Note: the PDK is modified. The flow below ran on ASAP7 with modified .lib files, in which the cells' delays, pin capacitances and power were randomly rescaled. The results are therefore not those of the original ASAP7. The other PDK files (.lef, .gds, wire RC) are unchanged.

==> config.mk <==
export PLATFORM = asap7
export DESIGN_NAME = fcore_wide_prefetcher
export DESIGN_NICKNAME = d
export VERILOG_FILES = /design/src/rtl/fcore_wide_prefetcher.sv
export SDC_FILE = /design/constraint.sdc
export NUM_CORES = 1
export LEC_CHECK = 0
export BUFFER_PORTS_ARGS = -buffer_cell BUFx4_ASAP7_75t_R
export CAP_MARGIN = 20
export CORE_MARGIN = 1
export CORE_UTILIZATION = 35
export CORNER = TC
export CTS_CLUSTER_SIZE = 8
export DETAILED_ROUTE_END_ITERATION = 7
export GPL_TIMING_DRIVEN = 0
export PLACE_DENSITY = 0.7
export SYNTH_ARGS = -nofsm -noshare
export SYNTH_HDL_FRONTEND = slang
export SYNTH_SLANG_ARGS = --single-unit
export TC_NLDM_LIB_FILES = /design/modified/asap7sc7p5t_AO_RVT_TT_nldm_211120.lib /design/modified/asap7sc7p5t_INVBUF_RVT_TT_nldm_220122.lib /design/modified/asap7sc7p5t_OA_RVT_TT_nldm_211120.lib /design/modified/asap7sc7p5t_SIMPLE_RVT_TT_nldm_211120.lib /design/modified/asap7sc7p5t_SEQ_RVT_TT_nldm_220123.lib
export TNS_END_PERCENT = 10
==> constraint.sdc <==
# times in ps, capacitances in fF
create_clock -name clock -period 690 [get_ports clock]
set_input_delay 69 -clock clock [delete_from_list [all_inputs] [get_ports clock]]
set_output_delay 69 -clock clock [all_outputs]
set_load 2 [all_outputs]
==> src/rtl/fcore_wide_prefetcher.sv <==
// Wide-word instruction prefetcher: latches LDC immediates and blanks until the channel sweep ends.
// Optional statistics counters are built only when FCORE_PREFETCH_STATS_EN is defined.
package fcore_isa;
  localparam int unsigned LDC = 12;
  localparam int unsigned EFI = 14;
endpackage

module fcore_wide_prefetcher #(
  parameter int INSTRUCTION_WIDTH = 16,
  parameter int OPCODE_WIDTH      = 5,
  parameter int MAX_CHANNELS      = 255,
  parameter int LOAD_WORDS        = 2,
  localparam int CW               = $clog2(MAX_CHANNELS)
) (
  input  logic                                      clock,
  input  logic                                      reset,
  input  logic                                      run,
  input  logic                                      stall,
  input  logic [(1+LOAD_WORDS)*INSTRUCTION_WIDTH-1:0] instruction_in,
  input  logic [CW-1:0]                             channel_address_in,
  input  logic [CW-1:0]                             n_channels,
  output logic [INSTRUCTION_WIDTH-1:0]              instruction_out,
  output logic [LOAD_WORDS*INSTRUCTION_WIDTH-1:0]   load_data,
  output logic [CW-1:0]                             channel_address_out,
  output logic                                      immediate_advance,
  output logic                                      efi_call,
  output logic                                      blanking,
  output logic [15:0]                               ldc_count,
  output logic [15:0]                               efi_count
);
  localparam logic [0:0] S_RUN   = 1'b0;
  localparam logic [0:0] S_BLANK = 1'b1;
  localparam logic [OPCODE_WIDTH-1:0] OP_LDC = OPCODE_WIDTH'(fcore_isa::LDC);
  localparam logic [OPCODE_WIDTH-1:0] OP_EFI = OPCODE_WIDTH'(fcore_isa::EFI);
  localparam int IW = INSTRUCTION_WIDTH;

  logic [0:0]                   state_q, state_d;
  logic [IW-1:0]                instr_q, instr_d;
  logic [LOAD_WORDS*IW-1:0]     load_q, load_d;
  logic [CW-1:0]                chan_q;
  logic [IW-1:0]                word0;
  logic [LOAD_WORDS*IW-1:0]     imm;
  logic [OPCODE_WIDTH-1:0]      opcode;
  logic [CW-1:0]                term_cnt;
  logic                         is_ldc, is_efi, tc_exit;

  assign word0    = instruction_in[IW-1:0];
  assign imm      = instruction_in[(1+LOAD_WORDS)*IW-1:IW];
  assign opcode   = word0[OPCODE_WIDTH-1:0];
  assign is_ldc   = (opcode == OP_LDC);
  assign is_efi   = (opcode == OP_EFI);
  // Zero or one active channel both collapse to a single-cycle blank on channel 0.
  assign term_cnt = (n_channels <= CW'(1)) ? '0 : n_channels - CW'(1);
  assign tc_exit  = (state_q == S_BLANK) && (channel_address_in == term_cnt);

  assign immediate_advance = is_ldc && (state_q == S_RUN) && !stall;
  assign efi_call          = is_efi && !stall;
  assign blanking          = (state_q == S_BLANK);
  assign instruction_out   = instr_q;
  assign load_data         = load_q;
  assign channel_address_out = chan_q;

  always_comb begin
    state_d = state_q;
    instr_d = instr_q;
    load_d  = load_q;
    if (tc_exit) begin
      state_d = S_RUN;
      instr_d = word0;
    end else if (state_q == S_RUN) begin
      instr_d = word0;
      if (is_ldc) begin
        state_d = S_BLANK;
        load_d  = imm;
      end
    end else if (run) begin
      state_d = S_RUN;
    end
  end

  always_ff @(posedge clock) begin
    if (reset) begin
      state_q <= S_RUN;
      instr_q <= '0;
      load_q  <= '0;
      chan_q  <= '0;
    end else if (!stall) begin
      state_q <= state_d;
      instr_q <= instr_d;
      load_q  <= load_d;
      chan_q  <= channel_address_in;
    end
  end

`ifdef FCORE_PREFETCH_STATS_EN
  logic [15:0] ldc_cnt_q, efi_cnt_q;

  // A run pulse clears the counters outright, even if an LDC/EFI lands in the same cycle.
  always_ff @(posedge clock) begin
    if (reset || (run && !stall)) begin
      ldc_cnt_q <= '0;
      efi_cnt_q <= '0;
    end else begin
      if (immediate_advance && (ldc_cnt_q != 16'hFFFF)) ldc_cnt_q <= ldc_cnt_q + 16'd1;
      if (efi_call && (efi_cnt_q != 16'hFFFF))          efi_cnt_q <= efi_cnt_q + 16'd1;
    end
  end

  assign ldc_count = ldc_cnt_q;
  assign efi_count = efi_cnt_q;
`else
  assign ldc_count = '0;
  assign efi_count = '0;
`endif
endmodule

==> asap7_excerpts/config.mk <==
# Excerpt of asap7/config.mk
# The design's config.mk overrides what is set with ?=.
export DONT_USE_CELLS          = *x1p*_ASAP7* *xp*_ASAP7*
export DONT_USE_CELLS          += SDF* ICG*
export MIN_ROUTING_LAYER       ?= M2
export MIN_CLK_ROUTING_LAYER   ?= M4
export MAX_ROUTING_LAYER       ?= M7
==> asap7_excerpts/tech.lef <==
# Excerpt of asap7/lef/asap7_tech_1x_201209.lef
LAYER M1
  TYPE ROUTING ;
  DIRECTION VERTICAL ;
  PITCH 0.036 ;
  WIDTH 0.018 ;
END M1
LAYER M2
  TYPE ROUTING ;
  DIRECTION HORIZONTAL ;
  WIDTH 0.018 ;
  PITCH 0.045 0.036 ;
END M2
LAYER M3
  TYPE ROUTING ;
  DIRECTION VERTICAL ;
  PITCH 0.036 ;
  WIDTH 0.018 ;
END M3
LAYER M4
  TYPE ROUTING ;
  DIRECTION HORIZONTAL ;
  PITCH 0.048 ;
  WIDTH 0.024 ;
END M4
LAYER M5
  TYPE ROUTING ;
  DIRECTION VERTICAL ;
  PITCH 0.048 ;
  WIDTH 0.024 ;
END M5
LAYER M6
  TYPE ROUTING ;
  DIRECTION HORIZONTAL ;
  PITCH 0.064 ;
  WIDTH 0.032 ;
END M6
LAYER M7
  TYPE ROUTING ;
  DIRECTION VERTICAL ;
  PITCH 0.064 ;
  WIDTH 0.032 ;
  TYPE ROUTING ;
  DIRECTION VERTICAL ;
END M7
# Excerpt of asap7/lef/asap7sc7p5t_28_R_1x_220121a.lef
SITE asap7sc7p5t
  CLASS CORE ;
  SIZE 0.054 BY 0.270 ;
END asap7sc7p5t
==> asap7_excerpts/setRC.tcl <==
# Excerpt of asap7/setRC.tcl
# kohm/um and fF/um, for estimates until the routed wires are extracted.
set_layer_rc -layer M2 -resistance 4.62311E-02 -capacitance 1.84542E-01
set_layer_rc -layer M3 -resistance 3.63251E-02 -capacitance 1.53955E-01
set_layer_rc -layer M4 -resistance 2.03083E-02 -capacitance 1.89434E-01
set_layer_rc -layer M5 -resistance 1.93005E-02 -capacitance 1.71593E-01
set_layer_rc -layer M6 -resistance 1.18619E-02 -capacitance 1.76146E-01
set_layer_rc -layer M7 -resistance 1.25311E-02 -capacitance 1.47030E-01
set_wire_rc -signal -resistance 3.23151E-02 -capacitance 1.73323E-01
set_wire_rc -clock -resistance 5.13971E-02 -capacitance 1.44549E-01
==> asap7_excerpts/modified/cells.lib <==
/* modified .lib: these are not the original PDK's values */
/* An excerpt, not the whole library; the values are the modified ones that the flow read. It holds,
   for a selection of cell families, the type with the most instances after synthesis of run 1. Some
   cells of the worst setup path after layout of run 1 are included. Some of that path's arcs have
   their delay table, with only the index points near the path's slews and loads. Further tables are
   examples, with their first few index points only. Units and nominal conditions, the same in each
   file, are given once. Other cells, attributes and tables are omitted. */
/* /design/modified/asap7sc7p5t_AO_RVT_TT_nldm_211120.lib (modified) */
library (asap7sc7p5t_AO_RVT_TT_nldm_211120) {
  delay_model : table_lookup;
  capacitive_load_unit (1,ff);
  leakage_power_unit : "1pW";
  time_unit : "1ps";
  voltage_unit : "1V";
  nom_voltage : 0.7;
  lu_table_template (delay_template_7x7_x1) {
    variable_1 : input_net_transition;
    variable_2 : total_output_net_capacitance;
  }
  cell (AO21x2_ASAP7_75t_R) {
    area : 0.10206;
    leakage_power () {
      value : 133.236;
    }
    pin (Y) {
      direction : output;
      function : "(A1 * A2) + (B)";
      timing () {
        related_pin : "A1";
        timing_sense : positive_unate;
        timing_type : combinational;
        cell_rise (delay_template_7x7_x1) {
          index_1 ("5, 10, 20");
          index_2 ("1.44, 2.88, 5.76");
          values ( \
            "19.0671, 22.5074, 28.4802", \
            "20.1443, 23.5785, 29.552", \
            "22.2384, 25.6554, 31.6224" \
          );
        }
      }
    }
    pin (A1) {
      direction : input;
      capacitance : 0.500705;
    }
    pin (A2) {
      direction : input;
      capacitance : 0.51462;
    }
    pin (B) {
      direction : input;
      capacitance : 0.515201;
    }
  }
}
/* /design/modified/asap7sc7p5t_INVBUF_RVT_TT_nldm_220122.lib (modified) */
library (asap7sc7p5t_INVBUF_RVT_TT_nldm_211120) {
  lu_table_template (delay_template_7x7_x1) {
    variable_1 : input_net_transition;
    variable_2 : total_output_net_capacitance;
  }
  power_lut_template (power_template_7x7_x1) {
    variable_1 : input_transition_time;
    variable_2 : total_output_net_capacitance;
  }
  cell (BUFx2_ASAP7_75t_R) {
    area : 0.0729;
    leakage_power () {
      value : 58.6632;
    }
    pin (Y) {
      direction : output;
      function : "A";
      timing () {
        related_pin : "A";
        timing_sense : positive_unate;
        timing_type : combinational;
        cell_rise (delay_template_7x7_x1) {
          index_1 ("20, 40");
          index_2 ("5.76, 11.52");
          values ( \
            "16.3983, 22.3807", \
            "19.3039, 25.312" \
          );
        }
      }
      internal_power () {
        related_pin : "A";
        rise_power (power_template_7x7_x1) {
          index_1 ("5, 10");
          index_2 ("1.44, 2.88");
          values ( \
            "0.286758, 0.300472", \
            "0.280744, 0.293319" \
          );
        }
      }
    }
    pin (A) {
      direction : input;
      capacitance : 0.443452;
    }
  }
  cell (BUFx4_ASAP7_75t_R) {
    area : 0.10206;
    pin (Y) {
      direction : output;
      function : "A";
      timing () {
        related_pin : "A";
        timing_sense : positive_unate;
        timing_type : combinational;
        cell_fall (delay_template_7x7_x1) {
          index_1 ("5, 10");
          index_2 ("2.88, 5.76");
          values ( \
            "13.6418, 15.538", \
            "14.5049, 16.39" \
          );
        }
      }
    }
    pin (A) {
      direction : input;
      capacitance : 0.447163;
    }
  }
  cell (INVx1_ASAP7_75t_R) {
    area : 0.04374;
    leakage_power () {
      value : 23.0215;
    }
    pin (Y) {
      direction : output;
      function : "!A";
      timing () {
        related_pin : "A";
        timing_sense : negative_unate;
        timing_type : combinational;
        cell_rise (delay_template_7x7_x1) {
          index_1 ("5, 10, 20, 40");
          index_2 ("1.44, 2.88, 5.76, 11.52");
          values ( \
            "6.2984, 9.96832, 17.2644, 31.8023", \
            "7.43418, 11.0803, 18.3923, 32.9226", \
            "9.7719, 13.5453, 20.7728, 35.2268", \
            "13.2471, 18.0711, 25.5756, 40.0083" \
          );
        }
      }
    }
    pin (A) {
      direction : input;
      capacitance : 0.502142;
    }
  }
}
/* /design/modified/asap7sc7p5t_OA_RVT_TT_nldm_211120.lib (modified) */
library (asap7sc7p5t_OA_RVT_TT_nldm_211120) {
  lu_table_template (delay_template_7x7_x1) {
    variable_1 : input_net_transition;
    variable_2 : total_output_net_capacitance;
  }
  power_lut_template (power_template_7x7_x1) {
    variable_1 : input_transition_time;
    variable_2 : total_output_net_capacitance;
  }
  cell (OA211x2_ASAP7_75t_R) {
    area : 0.11664;
    leakage_power () {
      value : 77.6385;
    }
    pin (Y) {
      direction : output;
      function : "(A1 * B * C) + (A2 * B * C)";
      timing () {
        related_pin : "A1";
        timing_sense : positive_unate;
        timing_type : combinational;
        cell_rise (delay_template_7x7_x1) {
          index_1 ("5, 10");
          index_2 ("1.44, 2.88, 5.76");
          values ( \
            "19.2764, 22.3442, 27.4661", \
            "20.3089, 23.3804, 28.4963" \
          );
        }
      }
      internal_power () {
        related_pin : "C";
        when : "(!A1 * A2 * B)";
        rise_power (power_template_7x7_x1) {
          index_1 ("5, 10");
          index_2 ("1.44, 2.88");
          values ( \
            "0.268203, 0.277013", \
            "0.265394, 0.274402" \
          );
        }
      }
    }
    pin (A1) {
      direction : input;
      capacitance : 0.458806;
    }
    pin (A2) {
      direction : input;
      capacitance : 0.485894;
    }
    pin (B) {
      direction : input;
      capacitance : 0.370183;
    }
    pin (C) {
      direction : input;
      capacitance : 0.380187;
    }
  }
}
/* /design/modified/asap7sc7p5t_SIMPLE_RVT_TT_nldm_211120.lib (modified) */
library (asap7sc7p5t_SIMPLE_RVT_TT_nldm_211120) {
  lu_table_template (delay_template_7x7_x1) {
    variable_1 : input_net_transition;
    variable_2 : total_output_net_capacitance;
  }
  cell (AND3x1_ASAP7_75t_R) {
    area : 0.08748;
    leakage_power () {
      value : 54.4104;
    }
    pin (Y) {
      direction : output;
      function : "(A * B * C)";
    }
    pin (A) {
      direction : input;
      capacitance : 0.60155;
    }
    pin (B) {
      direction : input;
      capacitance : 0.564075;
    }
    pin (C) {
      direction : input;
      capacitance : 0.563336;
    }
  }
  cell (AND5x1_ASAP7_75t_R) {
    area : 0.11664;
    pin (Y) {
      direction : output;
      function : "(A * B * C * D * E)";
      timing () {
        related_pin : "A";
        timing_sense : positive_unate;
        timing_type : combinational;
        cell_rise (delay_template_7x7_x1) {
          index_1 ("10, 20");
          index_2 ("5.76, 11.52, 23.04");
          values ( \
            "35.9513, 51.0029, 80.2566", \
            "37.4282, 52.5012, 81.7338" \
          );
        }
      }
    }
    pin (A) {
      direction : input;
      capacitance : 0.525763;
    }
    pin (B) {
      direction : input;
      capacitance : 0.477015;
    }
    pin (C) {
      direction : input;
      capacitance : 0.476069;
    }
    pin (D) {
      direction : input;
      capacitance : 0.477536;
    }
    pin (E) {
      direction : input;
      capacitance : 0.515124;
    }
  }
  cell (NAND2x1_ASAP7_75t_R) {
    area : 0.08748;
    leakage_power () {
      value : 44.7054;
    }
    pin (Y) {
      direction : output;
      function : "(!A) + (!B)";
      timing () {
        related_pin : "A";
        timing_sense : negative_unate;
        timing_type : combinational;
        cell_rise (delay_template_7x7_x1) {
          index_1 ("5, 10, 20");
          index_2 ("0.72, 1.44, 2.88");
          values ( \
            "9.75447, 12.5408, 17.9754", \
            "11.3669, 14.2448, 19.6612", \
            "14.8057, 17.6292, 23.1128" \
          );
        }
      }
    }
    pin (A) {
      direction : input;
      capacitance : 0.81195;
    }
    pin (B) {
      direction : input;
      capacitance : 0.812071;
    }
  }
  cell (NOR2x1_ASAP7_75t_R) {
    area : 0.08748;
    leakage_power () {
      value : 41.852;
    }
    pin (Y) {
      direction : output;
      function : "(!A * !B)";
      timing () {
        related_pin : "A";
        timing_sense : negative_unate;
        timing_type : combinational;
        cell_rise (delay_template_7x7_x1) {
          index_1 ("5, 10, 20");
          index_2 ("0.72, 1.44, 2.88");
          values ( \
            "5.31779, 6.92535, 10.0923", \
            "6.17932, 7.79957, 10.9829", \
            "7.54718, 9.3501, 12.5506" \
          );
        }
      }
    }
    pin (A) {
      direction : input;
      capacitance : 0.771047;
    }
    pin (B) {
      direction : input;
      capacitance : 0.783229;
    }
  }
  cell (OR2x2_ASAP7_75t_R) {
    area : 0.08748;
    leakage_power () {
      value : 72.0893;
    }
    pin (Y) {
      direction : output;
      function : "(A) + (B)";
    }
    pin (A) {
      direction : input;
      capacitance : 0.405374;
    }
    pin (B) {
      direction : input;
      capacitance : 0.416611;
    }
  }
  cell (OR3x1_ASAP7_75t_R) {
    area : 0.08748;
    pin (Y) {
      direction : output;
      function : "(A) + (B) + (C)";
      timing () {
        related_pin : "C";
        timing_sense : positive_unate;
        timing_type : combinational;
        cell_fall (delay_template_7x7_x1) {
          index_1 ("5, 10");
          index_2 ("2.88, 5.76, 11.52");
          values ( \
            "33.7296, 42.993, 60.1955", \
            "34.7589, 43.9952, 61.2168" \
          );
        }
      }
    }
    pin (A) {
      direction : input;
      capacitance : 0.473207;
    }
    pin (B) {
      direction : input;
      capacitance : 0.44245;
    }
    pin (C) {
      direction : input;
      capacitance : 0.442678;
    }
  }
  cell (TIELOx1_ASAP7_75t_R) {
    area : 0.04374;
    leakage_power () {
      value : 1.07613;
    }
    pin (L) {
      direction : output;
      function : "0";
    }
  }
  cell (XNOR2x2_ASAP7_75t_R) {
    area : 0.16038;
    leakage_power () {
      value : 94.6148;
    }
    pin (Y) {
      direction : output;
      function : "(A * B) + (!A * !B)";
      timing () {
        related_pin : "A";
        timing_sense : positive_unate;
        timing_type : combinational;
        when : "B";
        cell_rise (delay_template_7x7_x1) {
          index_1 ("5, 10, 20");
          index_2 ("1.44, 2.88");
          values ( \
            "14.3002, 16.7136", \
            "15.0542, 17.4673", \
            "16.5223, 18.9274" \
          );
        }
      }
    }
    pin (A) {
      direction : input;
      capacitance : 1.12828;
    }
    pin (B) {
      direction : input;
      capacitance : 1.0908;
    }
  }
}
/* /design/modified/asap7sc7p5t_SEQ_RVT_TT_nldm_220123.lib (modified) */
library (asap7sc7p5t_SEQ_RVT_TT_nldm_220123) {
  lu_table_template (delay_template_7x7) {
    variable_1 : input_net_transition;
    variable_2 : total_output_net_capacitance;
  }
  power_lut_template (passive_power_template_7x1) {
    variable_1 : input_transition_time;
  }
  cell (DFFHQNx1_ASAP7_75t_R) {
    area : 0.2916;
    leakage_power () {
      value : 112.571;
    }
    pin (QN) {
      direction : output;
      function : "IQN";
      timing () {
        related_pin : "CLK";
        timing_sense : non_unate;
        timing_type : rising_edge;
        cell_rise (delay_template_7x7) {
          index_1 ("5, 10, 20");
          index_2 ("0.72, 1.44");
          values ( \
            "23.9117, 26.3968", \
            "24.7918, 27.2797", \
            "26.4535, 28.9422" \
          );
        }
      }
    }
    pin (CLK) {
      direction : input;
      capacitance : 0.436757;
      internal_power () {
        when : "(!D * !QN)";
        fall_power (passive_power_template_7x1) {
          index_1 ("5, 10, 20");
          values ( \
            "0.832064, 0.827087, 0.818534" \
          );
        }
      }
    }
    pin (D) {
      direction : input;
      capacitance : 0.514116;
    }
    ff (IQN,IQNN) {
      clocked_on : "CLK";
      next_state : "!D";
    }
  }
}
(results with the modified .lib)
## Yosys cells after proc, flatten, opt, wreduce, memory -nomap -nowiden

Index checks and enable logic that the tools add are counted.

- $lt $le $gt $ge: 1
- Bitwise gates (word level): 3
- Muxes and demuxes: 7
- Equal/unequal tests: 4
- Add/subtract/negate cells: 1
- Reductions and logical operators: 7

Operator list:

| operator | count |
|---|---|
| $mux 16 | 2 |
| $eq 5x4->1 const B | 2 |
| $eq 8x8->1 | 1 |
| $le 8x1->1 const B | 1 |
| $mux 8 | 1 |
| $sub 8x1->8 const B | 1 |
| $logic_and 1x1->1 | 4 |
| $mux 1 | 4 |
| $reduce_and 4->1 | 1 |
| $not 1->1 | 3 |
| $ne 2x1->1 const B | 1 |
| $reduce_and 2->1 | 1 |
| $logic_not 1->1 | 1 |

- Flip-flop bits (word level): 57
- Output and inout port bits: 91

## Logic depth before layout (Yosys ltp)

Gate-level depths: netlist of run 1.

- Depth in word-level cells: 6
- Gate-level depth with buffers: 10

## Worst setup path before layout of run 1

Ideal clock, no wire load.

- Path kind: input to register
- Start point: in n_channels[1]
- End point: reg instr_q[14], in the netlist instruction_out[14]
- Arrival time: 280.9 ps
- Library setup time: 2.8 ps
- Required time: 687.2 ps
- Slack: 406.3 ps
- Cell stages on the path: 10
- Cell sequence: BUFx6f OR5x1 OR2x2 OA211x2 OA31x2 AO32x1 BUFx6f BUFx12f AND3x1 AO21x2

- Longest elaborated chain between the ends: 6
- Elaborated cells between the ends (all ways): 8

RTL lines:

| element | line | text |
|---|---|---|
| start: declaration | 21 | `input logic [CW-1:0] n_channels,` |
| $sub 8x1->8 or $le 8x1->1 (tied branches) | 53 | `assign term_cnt = (n_channels <= CW'(1)) ? '0 : n_channels - CW'(1);` |
| $mux 8 (*) | 53 |  |
| $eq 8x8->1 (*) | 54 | `assign tc_exit = (state_q == S_BLANK) && (channel_address_in == term_cnt);` |
| $logic_and 1x1->1 (*) | 54 |  |
| $ne 2x1->1 (no source line) | - |  |
| $reduce_and 2->1 (no source line) | - |  |
| end signal: assignment | 89 | `instr_q <= instr_d;` |
| end: declaration | 38 | `logic [IW-1:0] instr_q, instr_d;` |

Every way passes the cells marked *; elsewhere a longest branch is shown, timed or not.
A chain may end at the register's enable or synchronous reset.

## Final worst setup path of run 1

- Start point: in stall
- End point: out immediate_advance

- Longest elaborated chain between the ends: 2

RTL lines:

| element | line | text |
|---|---|---|
| start: declaration | 18 | `input logic stall,` |
| $logic_not 1->1 | - |  |
| $logic_and 1x1->1 | 56 | `assign immediate_advance = is_ldc && (state_q == S_RUN) && !stall;` |
| end: declaration | 25 | `output logic immediate_advance,` |

Every way passes these cells.

## Use of the excerpt's cells after synthesis of run 1

Cells by type:

| cell | count | area of all instances (µm²) |
|---|---|---|
| BUFx2 | 86 | 6.269 |
| INVx1 | 68 | 2.974 |
| DFFHQNx1 | 57 | 16.621 |
| OA211x2 | 41 | 4.782 |
| OR2x2 | 41 | 3.587 |
| NOR2x1 | 20 | 1.750 |
| AND3x1 | 19 | 1.662 |
| AO21x2 | 10 | 1.021 |
| OR3x1 | 7 | 0.612 |
| XNOR2x2 | 5 | 0.802 |
| AND5x1 | 3 | 0.350 |
| NAND2x1 | 1 | 0.087 |
| TIELOx1 | 1 | 0.044 |
| types not in the excerpt (17) | 39 | 4.753 |
| total | 398 | 45.315 |

## Worst setup path after layout of run 1, arc by arc

With extracted wires. A load is pins plus wire; the timer also models wire resistance, so a delay can differ from the table's value at that load.

- Path kind: input to output
- Arrival at the input port: 69.0 ps

Arc by arc:

| cell | timing arc | transitions | wire delay to the input (ps) | slew at the input (ps) | fanout | output load (fF) | cell delay (ps) | output arrival (ps) |
|---|---|---|---|---|---|---|---|---|
| BUFx4 | A->Y | fall->fall | 0.0 | 0.1 | 9 | 4.91 | 13.8 | 82.8 |
| INVx1 | A->Y | fall->rise | 0.9 | 9.7 | 4 | 2.51 | 10.0 | 93.7 |
| AND5x1 | A->Y | rise->rise | 0.3 | 16.2 | 2 | 1.55 | 25.8 | 119.8 |
| INVx1 | A->Y | rise->fall | 0.1 | 14.9 | 1 | 0.48 | 5.1 | 125.0 |
| OR3x1 | C->Y | fall->fall | 0.0 | 4.8 | 8 | 4.53 | 38.5 | 163.5 |
| INVx1 | A->Y | fall->rise | 0.7 | 35.4 | 6 | 3.37 | 18.2 | 182.5 |
| BUFx2 | A->Y | rise->rise | 0.4 | 23.9 | 10 | 6.47 | 17.2 | 200.0 |
| BUFx4 | A->Y | rise->rise | 0.9 | 17.9 | 1 | 2.21 | 14.2 | 215.1 |

- Arrival time: 215.3 ps
- Required time: 621.0 ps
- Slack: 405.7 ps

(results with the modified .lib)
==> impl_metrics.toml, run 1 <==
[finish]
post-route-cell-area_um2 = 63.09
drive_gt1_share_pct = 59.96
antenna_cells = 0
final_nets = 630
area_growth_pct = 39.22

[logic_synthesis]
yosys.cell_types.count = 30
synth_ff_type = "DFFHQNx1"
synth_common_cells = "BUFx2, INVx1, DFFHQNx1"
syn_inst = 398
synth_top_area_cell = "DFFHQNx1"
ys_async_sr_fraction_pct = 0
yosysTopAreaCellShare_pct = 36.68
synth.area.top_cells = "DFFHQNx1, BUFx2, OA211x2, OR2x2, INVx1"
netlist_area_um2 = 45.32
ys_ff_latch = 57
synth_area_per_cell_um2 = 0.1139
ys.warnings.count = 1
ys_seq_area_share_pct = 36.68
synth.most_common_cell = "BUFx2"

[place]
place_congestion = 0.5463
port_buffers = 122
dp_hpwl_um = 818.7
dpl_cell_area_um2 = 61.51

[sta]
hold_viol = 0
period_minus_slack_ps = 284.3
tns_ps = 0
relSlewSlack_pct = 83.26
slew_violations = 0
worst_pin_slew_ps = 53.57
setup_viol_count_final = 0
fmax_mhz = 3517
rsz0062_at_grt = "false"
clock_skew_ps = 1.400
fin_crit_sh_pct = 41.20

[pwr]
comb_power_share_pct = 20.4
p_leak_nw = 32.24
p_sw_mw = 0.05472
p_total_mw = 0.3028
seqPwrFrac_pct = 49.8
power_per_cell_area_nw_per_um2 = 4799
p_int_mw = 0.2480
ir_worst_vdd_mv = 1.357
clkPwrFrac_pct = 29.8
power_switching_share_pct = 18.07

[floorplanning]
fp.dieH_um = 13.38
die_area_um2 = 179.0
io_pins = 159
die_w_um = 13.38
num_rows = 41
start_util_pct = 36.10
core_area_um2 = 125.5

[routing]
drcViolationCount = 0
avgRoutedWirePerCell_um = 1.529
detail_route.iter0.violations = 33
vias_per_cell = 5.493
firstDrtPassIters = 4
ant_nets = 0
wl_um = 992
routed-via-count = 3565

[global_route]
overflow = 0
grt_max_degree = 11
grt_util_all_layers_pct = 6.895
grt_first_pass_wirelength_um = 1596
grt_pass1_vias = 3555

[clock_tree]
postCtsSetupBuffers = 0
cts_resized = 0
tritoncts = "built"
path_clk_slew_ps = 10
clock_tree.root_cell = "BUFx4"
cts.sinks = 57
clk_path_buf_depth = 2
clock_latency_ps = 29
h-tree-depth = 3
numCtsBuffers = 9
cts_hold_buf = 0

[critical_path]
crit_type = "input pin to output port"
start_kind = "input pin"
r2r-start = "blanking"
cp_cell_sequence = "BUFx4 > INVx1 > AND5x1 > INVx1 > OR3x1 > INVx1 > BUFx2 > BUFx4"
critPathArrivalTime_ps = 215
worstPathMaxFanout = 10
worst-path-buf-inv = 6
cpPeakStageDelay_ps = 39
crit_required_ps = 621
end_kind = "output port"
crit_path_top_delay_cell = "OR3x1"
crit_start = "stall"
cp_top_family = "buffers and inverters"
crit_top_cell = "INVx1"

[worst_hold_path]
hp-class = "flop to flop"
hold_start = "blanking"

[flow_run]
maxCapViolCount = 0

[outcome]
status = "finished clean"
==> routing by layer <==
| layer | up-vias | wire length, µm | global-route usage (%) |
|---|---|---|---|
| M1 | 1505 | - | - |
| M2 | 1734 | 381 | 14.19 |
| M3 | 234 | 431 | 12.81 |
| M4 | 92 | 96 | 3.344 |
| M5 | 0 | 83 | 3.773 |
| M6 | 0 | 0 | 0 |
| M7 | - | 0 | 0 |
==> power by group through the flow <==
stage          logic [mW]  clock network [mW]  registers (mW)
3_5_place_dp       0.0619                   0           0.154
6_report           0.0619              0.0902           0.151
2_1_floorplan      0.0351                   0           0.154
3_3_place_gp       0.0618                   0           0.154
5_1_grt            0.0643              0.0954           0.151
4_1_cts            0.0621              0.0923           0.151
==> logic make-up (layout without fill, tap and decap cells) <==
kind of cell    Yosys count  count (layout)  share of synthesized area, %
other cells               1              32                       0.09653
simple gates            100             100                         20.01
flops                    57              57                         36.68
buf+inv                 160             298                         22.33
compound gates           75              75                         19.11
xor+xnor                  5               5                         1.770
==> through the flow <==
stage | setup slack [ps] | hold WS (ps) | instances | util [%]
after CTS | 402.4 | 40.12 | 649 | 50.26
after global routing | 394.5 | 42.11 | 649 | 50.26
after floorplan | 406.3 | 37.32 | 429 | -
final | 405.7 | 39.82 | 649 | 50.26
after global placement | 392.0 | 38.71 | 633 | 49.00
after detailed placement | 389.8 | 40.07 | 633 | 49.00
==> worst paths after layout <==
path              cells after the start                end  slack (ps)
setup / recovery                      8  immediate_advance         406
hold / removal                        1           blanking          40
setup reg to reg                      6      load_data[27]         531
hold reg to reg                       1           blanking          40
==> area by class of cell <==
class                      count  area, µm²
multi-input combinational    180      18.53
timing repair buffer         122      12.45
clock inverter                 5     0.4228
clock buffer                  11      1.152
buffer                        92      7.144
fill                         675      62.45
inverter                      68      2.974
sequential                    57      16.62
tie                           32      1.400
tap                           82      2.391
==> sequential cells by signal, indices dropped and copies added (netlist names) <==
signal               count
blanking                 1
channel_address_out      8
instruction_out         16
load_data               32
==> layout by cell type, fill, tap and decap left out, types with 2 or more instances in the layout <==
master      n
BUFx4     131
BUFx2      86
INVx1      68
DFFHQNx1   57
OR2x2      41
OA211x2    41
TIELOx1    32
NOR2x1     20
AND3x1     19
AO21x2     10
OR3x1       7
AO21x1      7
XNOR2x2     5
OA21x2      5
AND2x2      4
AND5x1      3
BUFx6f      3
OAI21x1     3
AO32x1      3
BUFx3       2
NOR3x1      2
AOI22x1     2
BUFx4f      2
INVx4       2
INVx3       2
Note: power is estimated with default switching activity, not from simulation.
==> inputs of run 2 (changes only) <==
- PLACE_DENSITY: 0.7 -> 0.72
- clock period: 690 -> 240 ps (I/O delays scaled with it)
(results with the modified .lib)
==> run 2 against run 1 <==
Effect of this change: critical path depth increased by 2; global-route usage is 0.37 points higher; non-clock buffer count is the same; clock power rose to 2.9 times the previous value; cell count stayed put; sequential power increased to 2.9 times the previous value; count of clock-buffer cells in the layout up 3; core utilization stayed put; critical endpoint is now instruction_out[14]; via count rose by 1.4%; first-iteration DRC count is 6.1% higher.
==> impl_metrics.toml, run 2 (synthesis gave the netlist of run 1 again) <==
[critical_path]
worst-path-buf-inv = 3
critPathArrivalTime_ps = 253
crit_required_ps = 266
end_kind = "flop"
cp_top_family = "compound AO/OA/AOI/OAI gates"
start_kind = "input pin"
crit_type = "input pin to flop"
cp_cell_sequence = "BUFx4 > OR5x1 > OR2x2 > OA211x2 > OA31x2 > AO32x1 > BUFx6f > BUFx12f > AND3x1 > AO21x2"
worstPathMaxFanout = 10
crit_path_top_delay_cell = "OR5x1"
cpPeakStageDelay_ps = 54

[routing]
wl_um = 1034
dr_wl_m3_um = 455
detail_route.iter0.violations = 35
ant_nets = 0
routed-via-count = 3616
drcViolationCount = 0
vias_per_cell = 5.572
avgRoutedWirePerCell_um = 1.593
firstDrtPassIters = 3
route.m4.wl_um = 100
m2_length_um = 405

[clock_tree]
numCtsBuffers = 9
cts_resized = 0
clk_path_buf_depth = 2
postCtsSetupBuffers = 0
clock_tree.root_cell = "BUFx4"
path_clk_slew_ps = 10
cts.sinks = 57
cts_hold_buf = 0
h-tree-depth = 3
clock_latency_ps = 29
tritoncts = "built"

[place]
pre_cts_slack_ps = -13.39
dpl_cell_area_um2 = 61.51
place_congestion = 0.5326
dp_hpwl_um = 837.1
place_inst = 633
port_buffers = 122

[sta]
final.setup.worst_slack_ps = 12.39
relSlewSlack_pct = 82.86
hold_viol = 0
period_minus_slack_ps = 227.6
rsz0062_at_grt = "false"
fin_crit_sh_pct = 94.84
worst_pin_slew_ps = 54.85
fmax_mhz = 4394
setup_viol_count_final = 0
slew_violations = 0
tns_ps = 0
clock_skew_ps = 1.411

[finish]
antenna_cells = 0
area_growth_pct = 39.22
drive_gt1_share_pct = 59.96
largest_reg_flops = 32
final_common_cell = "BUFx4"
final_nets = 630
post-route-cell-area_um2 = 63.09
final_cell_mix = "BUFx4, BUFx2, INVx1"
fin_cells = 649

[floorplanning]
die_area_um2 = 179.0
start_util_pct = 36.10
io_pins = 159
core_area_um2 = 125.5
num_rows = 41
fp.dieH_um = 13.38
die_w_um = 13.38

[outcome]
status = "finished clean"

[global_route]
grt_max_degree = 11
grt_pass1_vias = 3605
overflow = 0
grt_first_pass_wirelength_um = 1650
grt_util_all_layers_pct = 7.269

[flow_run]
maxCapViolCount = 0

[pwr]
power_per_cell_area_nw_per_um2 = 13900
ir_worst_vdd_mv = 3.844
p_leak_nw = 32.22
p_total_mw = 0.8767

[worst_hold_path]
hp-class = "input pin to flop"
[run 2: cell count changes in the layout (fill, tap and decap cells not counted)]
cell    delta
INVx4      -1
INVx3      -1
INVx5      -1
BUFx2      +2
BUFx4f     +1
[run 2: worst reg2reg max path, stage by stage (launching register included)]
cell and delay, ps:
DFFHQNx1 32, INVx1 11, OR3x1 39, BUFx2 20, OR2x2 22, OA211x2 25
BUFx2 10
[run 2: final timing paths]
| kind | start | end | slack, ps | cells past startpoint |
|---|---|---|---|---|
| setup / recovery | n_channels[7] | instruction_out[14] | 12 | 10 |
| hold / removal | reset | instruction_out[3] | 20 | 3 |
| setup reg to reg | blanking | load_data[25] | 79 | 6 |
| hold reg to reg | blanking | blanking | 40 | 1 |
[run 2: where the power goes]
part	leakage, nW	internal, mW	switching, mW	total (mW)
registers	6.20	0.430	0.00393	0.434
clock network	0.777	0.171	0.0938	0.265
logic	25.2	0.127	0.0516	0.178
[run 2: final cells by class]
class	count	area, µm²
fill	698	62.45
clock inverter	2	0.1604
clock buffer	14	1.414
buffer	92	7.144
tie	32	1.400
sequential	57	16.62
timing repair buffer	122	12.45
tap	82	2.391
inverter	68	2.974
multi-input combinational	180	18.53
[run 2: per-stage QoR]
step / util (%) / hold WS [ps]
after floorplan: - / 37.32
after global placement: 49.00 / 38.84
after detailed placement: 49.00 / 39.85
after CTS: 50.26 / 18.42
after global routing: 50.26 / 18.67
final: 50.26 / 19.93
[run 2: routing by layer]
metal | vias up | GRT usage [%]
M5 | 2 | 3.819
M3 | 230 | 13.58
M4 | 96 | 3.232
M2 | 1783 | 15.28
M6 | 0 | 0
M1 | 1505 | -
M7 | - | 0
==> inputs of run 3 (changes only) <==
- ABC_AREA: unset -> 1
- PLACE_DENSITY: 0.72 -> 0.69
- clock period: 240 -> 290 ps (I/O delays scaled with it)
(results with the modified .lib)
==> run 3 against run 2 <==
Effect of this change: cell count fell by 0.62%; wire length increased by 2.4%; sequential share of layout area shrank 2.0 points; non-clock buffer count is 40 lower; flip-flop and latch count unchanged; worst hold slack lost 7.0 ps; count of clock-buffer cells in the layout down 5; die area grew 8.3%; critical path depth decreased by 5.
==> impl_metrics.toml, run 3 <==
[outcome]
status = "finished clean"

[finish]
final_common_cell = "BUFx4"
area_growth_pct = 37.16
antenna_cells = 0
drive_gt1_share_pct = 57.07
multiInputGateArea_um2 = 25.17
fin_cells = 645
n_fill_cell = 742
largest_reg_flops = 32
register_area_um2 = 16.62
final_cell_mix = "BUFx4, OA21x2, INVx1"
final_nets = 622

[pwr]
ir_worst_vdd_mv = 3.852
p_leak_nw = 30.72
p_total_mw = 0.7476
power_per_cell_area_nw_per_um2 = 10960

[critical_path]
critPathArrivalTime_ps = 155
cp_cell_sequence = "INVx1 > OR3x1 > NOR2x1 > BUFx2 > BUFx4"
crit_required_ps = 261
crit_type = "flop to output port"
end_kind = "output port"
crit_path_top_delay_cell = "DFFHQNx1"
start_kind = "flop"
cpPeakStageDelay_ps = 34
worstPathMaxFanout = 10
r2r-start = "blanking"
crit_start = "blanking"

[global_route]
use_m2_pct = 14.27
grtUsagem3_pct = 12.44
grt_max_degree = 13
grt_util_all_layers_pct = 6.904
overflow = 0
grt_use_m4_pct = 3.693
grt_first_pass_wirelength_um = 1672
grt_pass1_vias = 3545
grt.busiest_layer = "M2"

[clock_tree]
path_clk_slew_ps = 12
cts.sinks = 57
clk_path_buf_depth = 2
clock_latency_ps = 30
tritoncts = "built"
h-tree-depth = 3
clock_tree.root_cell = "BUFx4"
postCtsSetupBuffers = 0
numCtsBuffers = 9
cts_resized = 0
cts_hold_buf = 0

[logic_synthesis]
synth.area.top_cells = "DFFHQNx1, OA21x2, NOR3x1, NOR2x1, NOR3x2"
synth_common_cells = "OA21x2, INVx1, DFFHQNx1"
syn_inst = 389
ys_ff_latch = 57
ys_seq_area_share_pct = 33.41
netlist_area_um2 = 49.75
synth_ff_type = "DFFHQNx1"
synth_area_per_cell_um2 = 0.1279
yosysTopAreaCellShare_pct = 33.41
ys.warnings.count = 1
synth.most_common_cell = "OA21x2"
yosys.cell_types.count = 23
synth_top_area_cell = "DFFHQNx1"
ys_async_sr_fraction_pct = 0

[sta]
relSlewSlack_pct = 82.84
holdWs_ps = 12.92
setup_viol_count_final = 0
fmax_mhz = 5432
final.setup.worst_slack_ps = 105.9
worst_pin_slew_ps = 54.90
clock_skew_ps = 1.666
hold_viol = 0
fin_crit_sh_pct = 63.48
slew_violations = 0
period_minus_slack_ps = 184.1
rsz0062_at_grt = "false"
tns_ps = 0

[place]
port_buffers = 123
place_inst = 629
dp_hpwl_um = 874.8
place_congestion = 0.5488
pre_cts_slack_ps = 107.1

[floorplanning]
die_area_um2 = 193.8
io_pins = 159
core_area_um2 = 137.9
fp.dieH_um = 13.92
start_util_pct = 36.07
num_rows = 43
die_w_um = 13.92

[routing]
routed-via-count = 3485
firstDrtPassIters = 2
drcViolationCount = 0
detail_route.iter0.violations = 29
avgRoutedWirePerCell_um = 1.642
ant_nets = 0
wl_um = 1059
vias_per_cell = 5.403

[worst_hold_path]
hp-class = "input pin to flop"
hold_start = "reset"

[flow_run]
maxCapViolCount = 0
run 3: cell types whose count changed in the layout (fill, tap and decap cells not counted), sizes merged, moves of 17 or more:
cell | before | now
AO21 | 17 | 0
AND3 | 19 | 0
NOR3 | 2 | 44
NOR2 | 20 | 64
OA211 | 41 | 0
OR2 | 41 | 0
OA21 | 5 | 80
BUF | 228 | 183
run 3: worst max-delay path: cells and delay by family, from the launching register on:
kind                   cells  cell delay [ps]
and+or+nand+nor            2               44
DFF                        1               34
buffers and inverters      3               44
run 3: final timing paths:
kind | to | slack, ps | depth (start not counted)
max | immediate_advance | 106 | 5
min | instruction_out[3] | 13 | 2
max reg2reg | load_data[15] | 140 | 6
min reg2reg | instruction_out[12] | 32 | 3
run 3: metal layers:
| metal | wire length, µm | up-vias | share of wire (%) |
|---|---|---|---|
| M1 | - | 1456 | - |
| M2 | 413 | 1733 | 39 |
| M3 | 462 | 196 | 44 |
| M4 | 99 | 100 | 9.3 |
| M5 | 83 | 0 | 7.8 |
| M6 | 0 | 0 | 0 |
| M7 | 0 | - | 0 |
run 3: cell families (layout without fill, tap and decap cells):
kind of cell	Yosys count	in the layout	synth area share, %
and+or+nand+nor	113	113	32.33
other	1	32	0.08792
DFF	57	57	33.41
xor gates and xnor gates	2	2	0.6741
buffers and inverters	131	270	15.91
AOI/OAI and AO/OA	85	85	17.58
run 3: cell type report:
| class | count | share of cell area [%] |
|---|---|---|
| plain buffers | 51 | 6.132 |
| clock buffers | 9 | 1.346 |
| clock inverters | 7 | 1.688 |
| inverters | 80 | 5.470 |
| multi-input cells | 200 | 36.88 |
| flip-flops and latches | 57 | 24.36 |
| well taps | 86 | 3.675 |
| tie cells | 32 | 2.051 |
| repair buffers | 123 | 18.40 |
run 3: per-stage QoR:
step	cell area (µm²)	util (%)
after detailed placement	66.16	47.97
after floorplan	51.10	-
after global placement	66.16	47.97
final	68.23	49.47
after global routing	68.23	49.47
after CTS	68.23	49.47
run 3: power breakdown:
group | internal (mW) | total (mW) | switching, mW
Sequential | 0.355 | 0.357 | 0.00243
Clock | 0.125 | 0.224 | 0.0991
Combinational | 0.106 | 0.166 | 0.0604
Total | 0.586 | 0.748 | 0.162
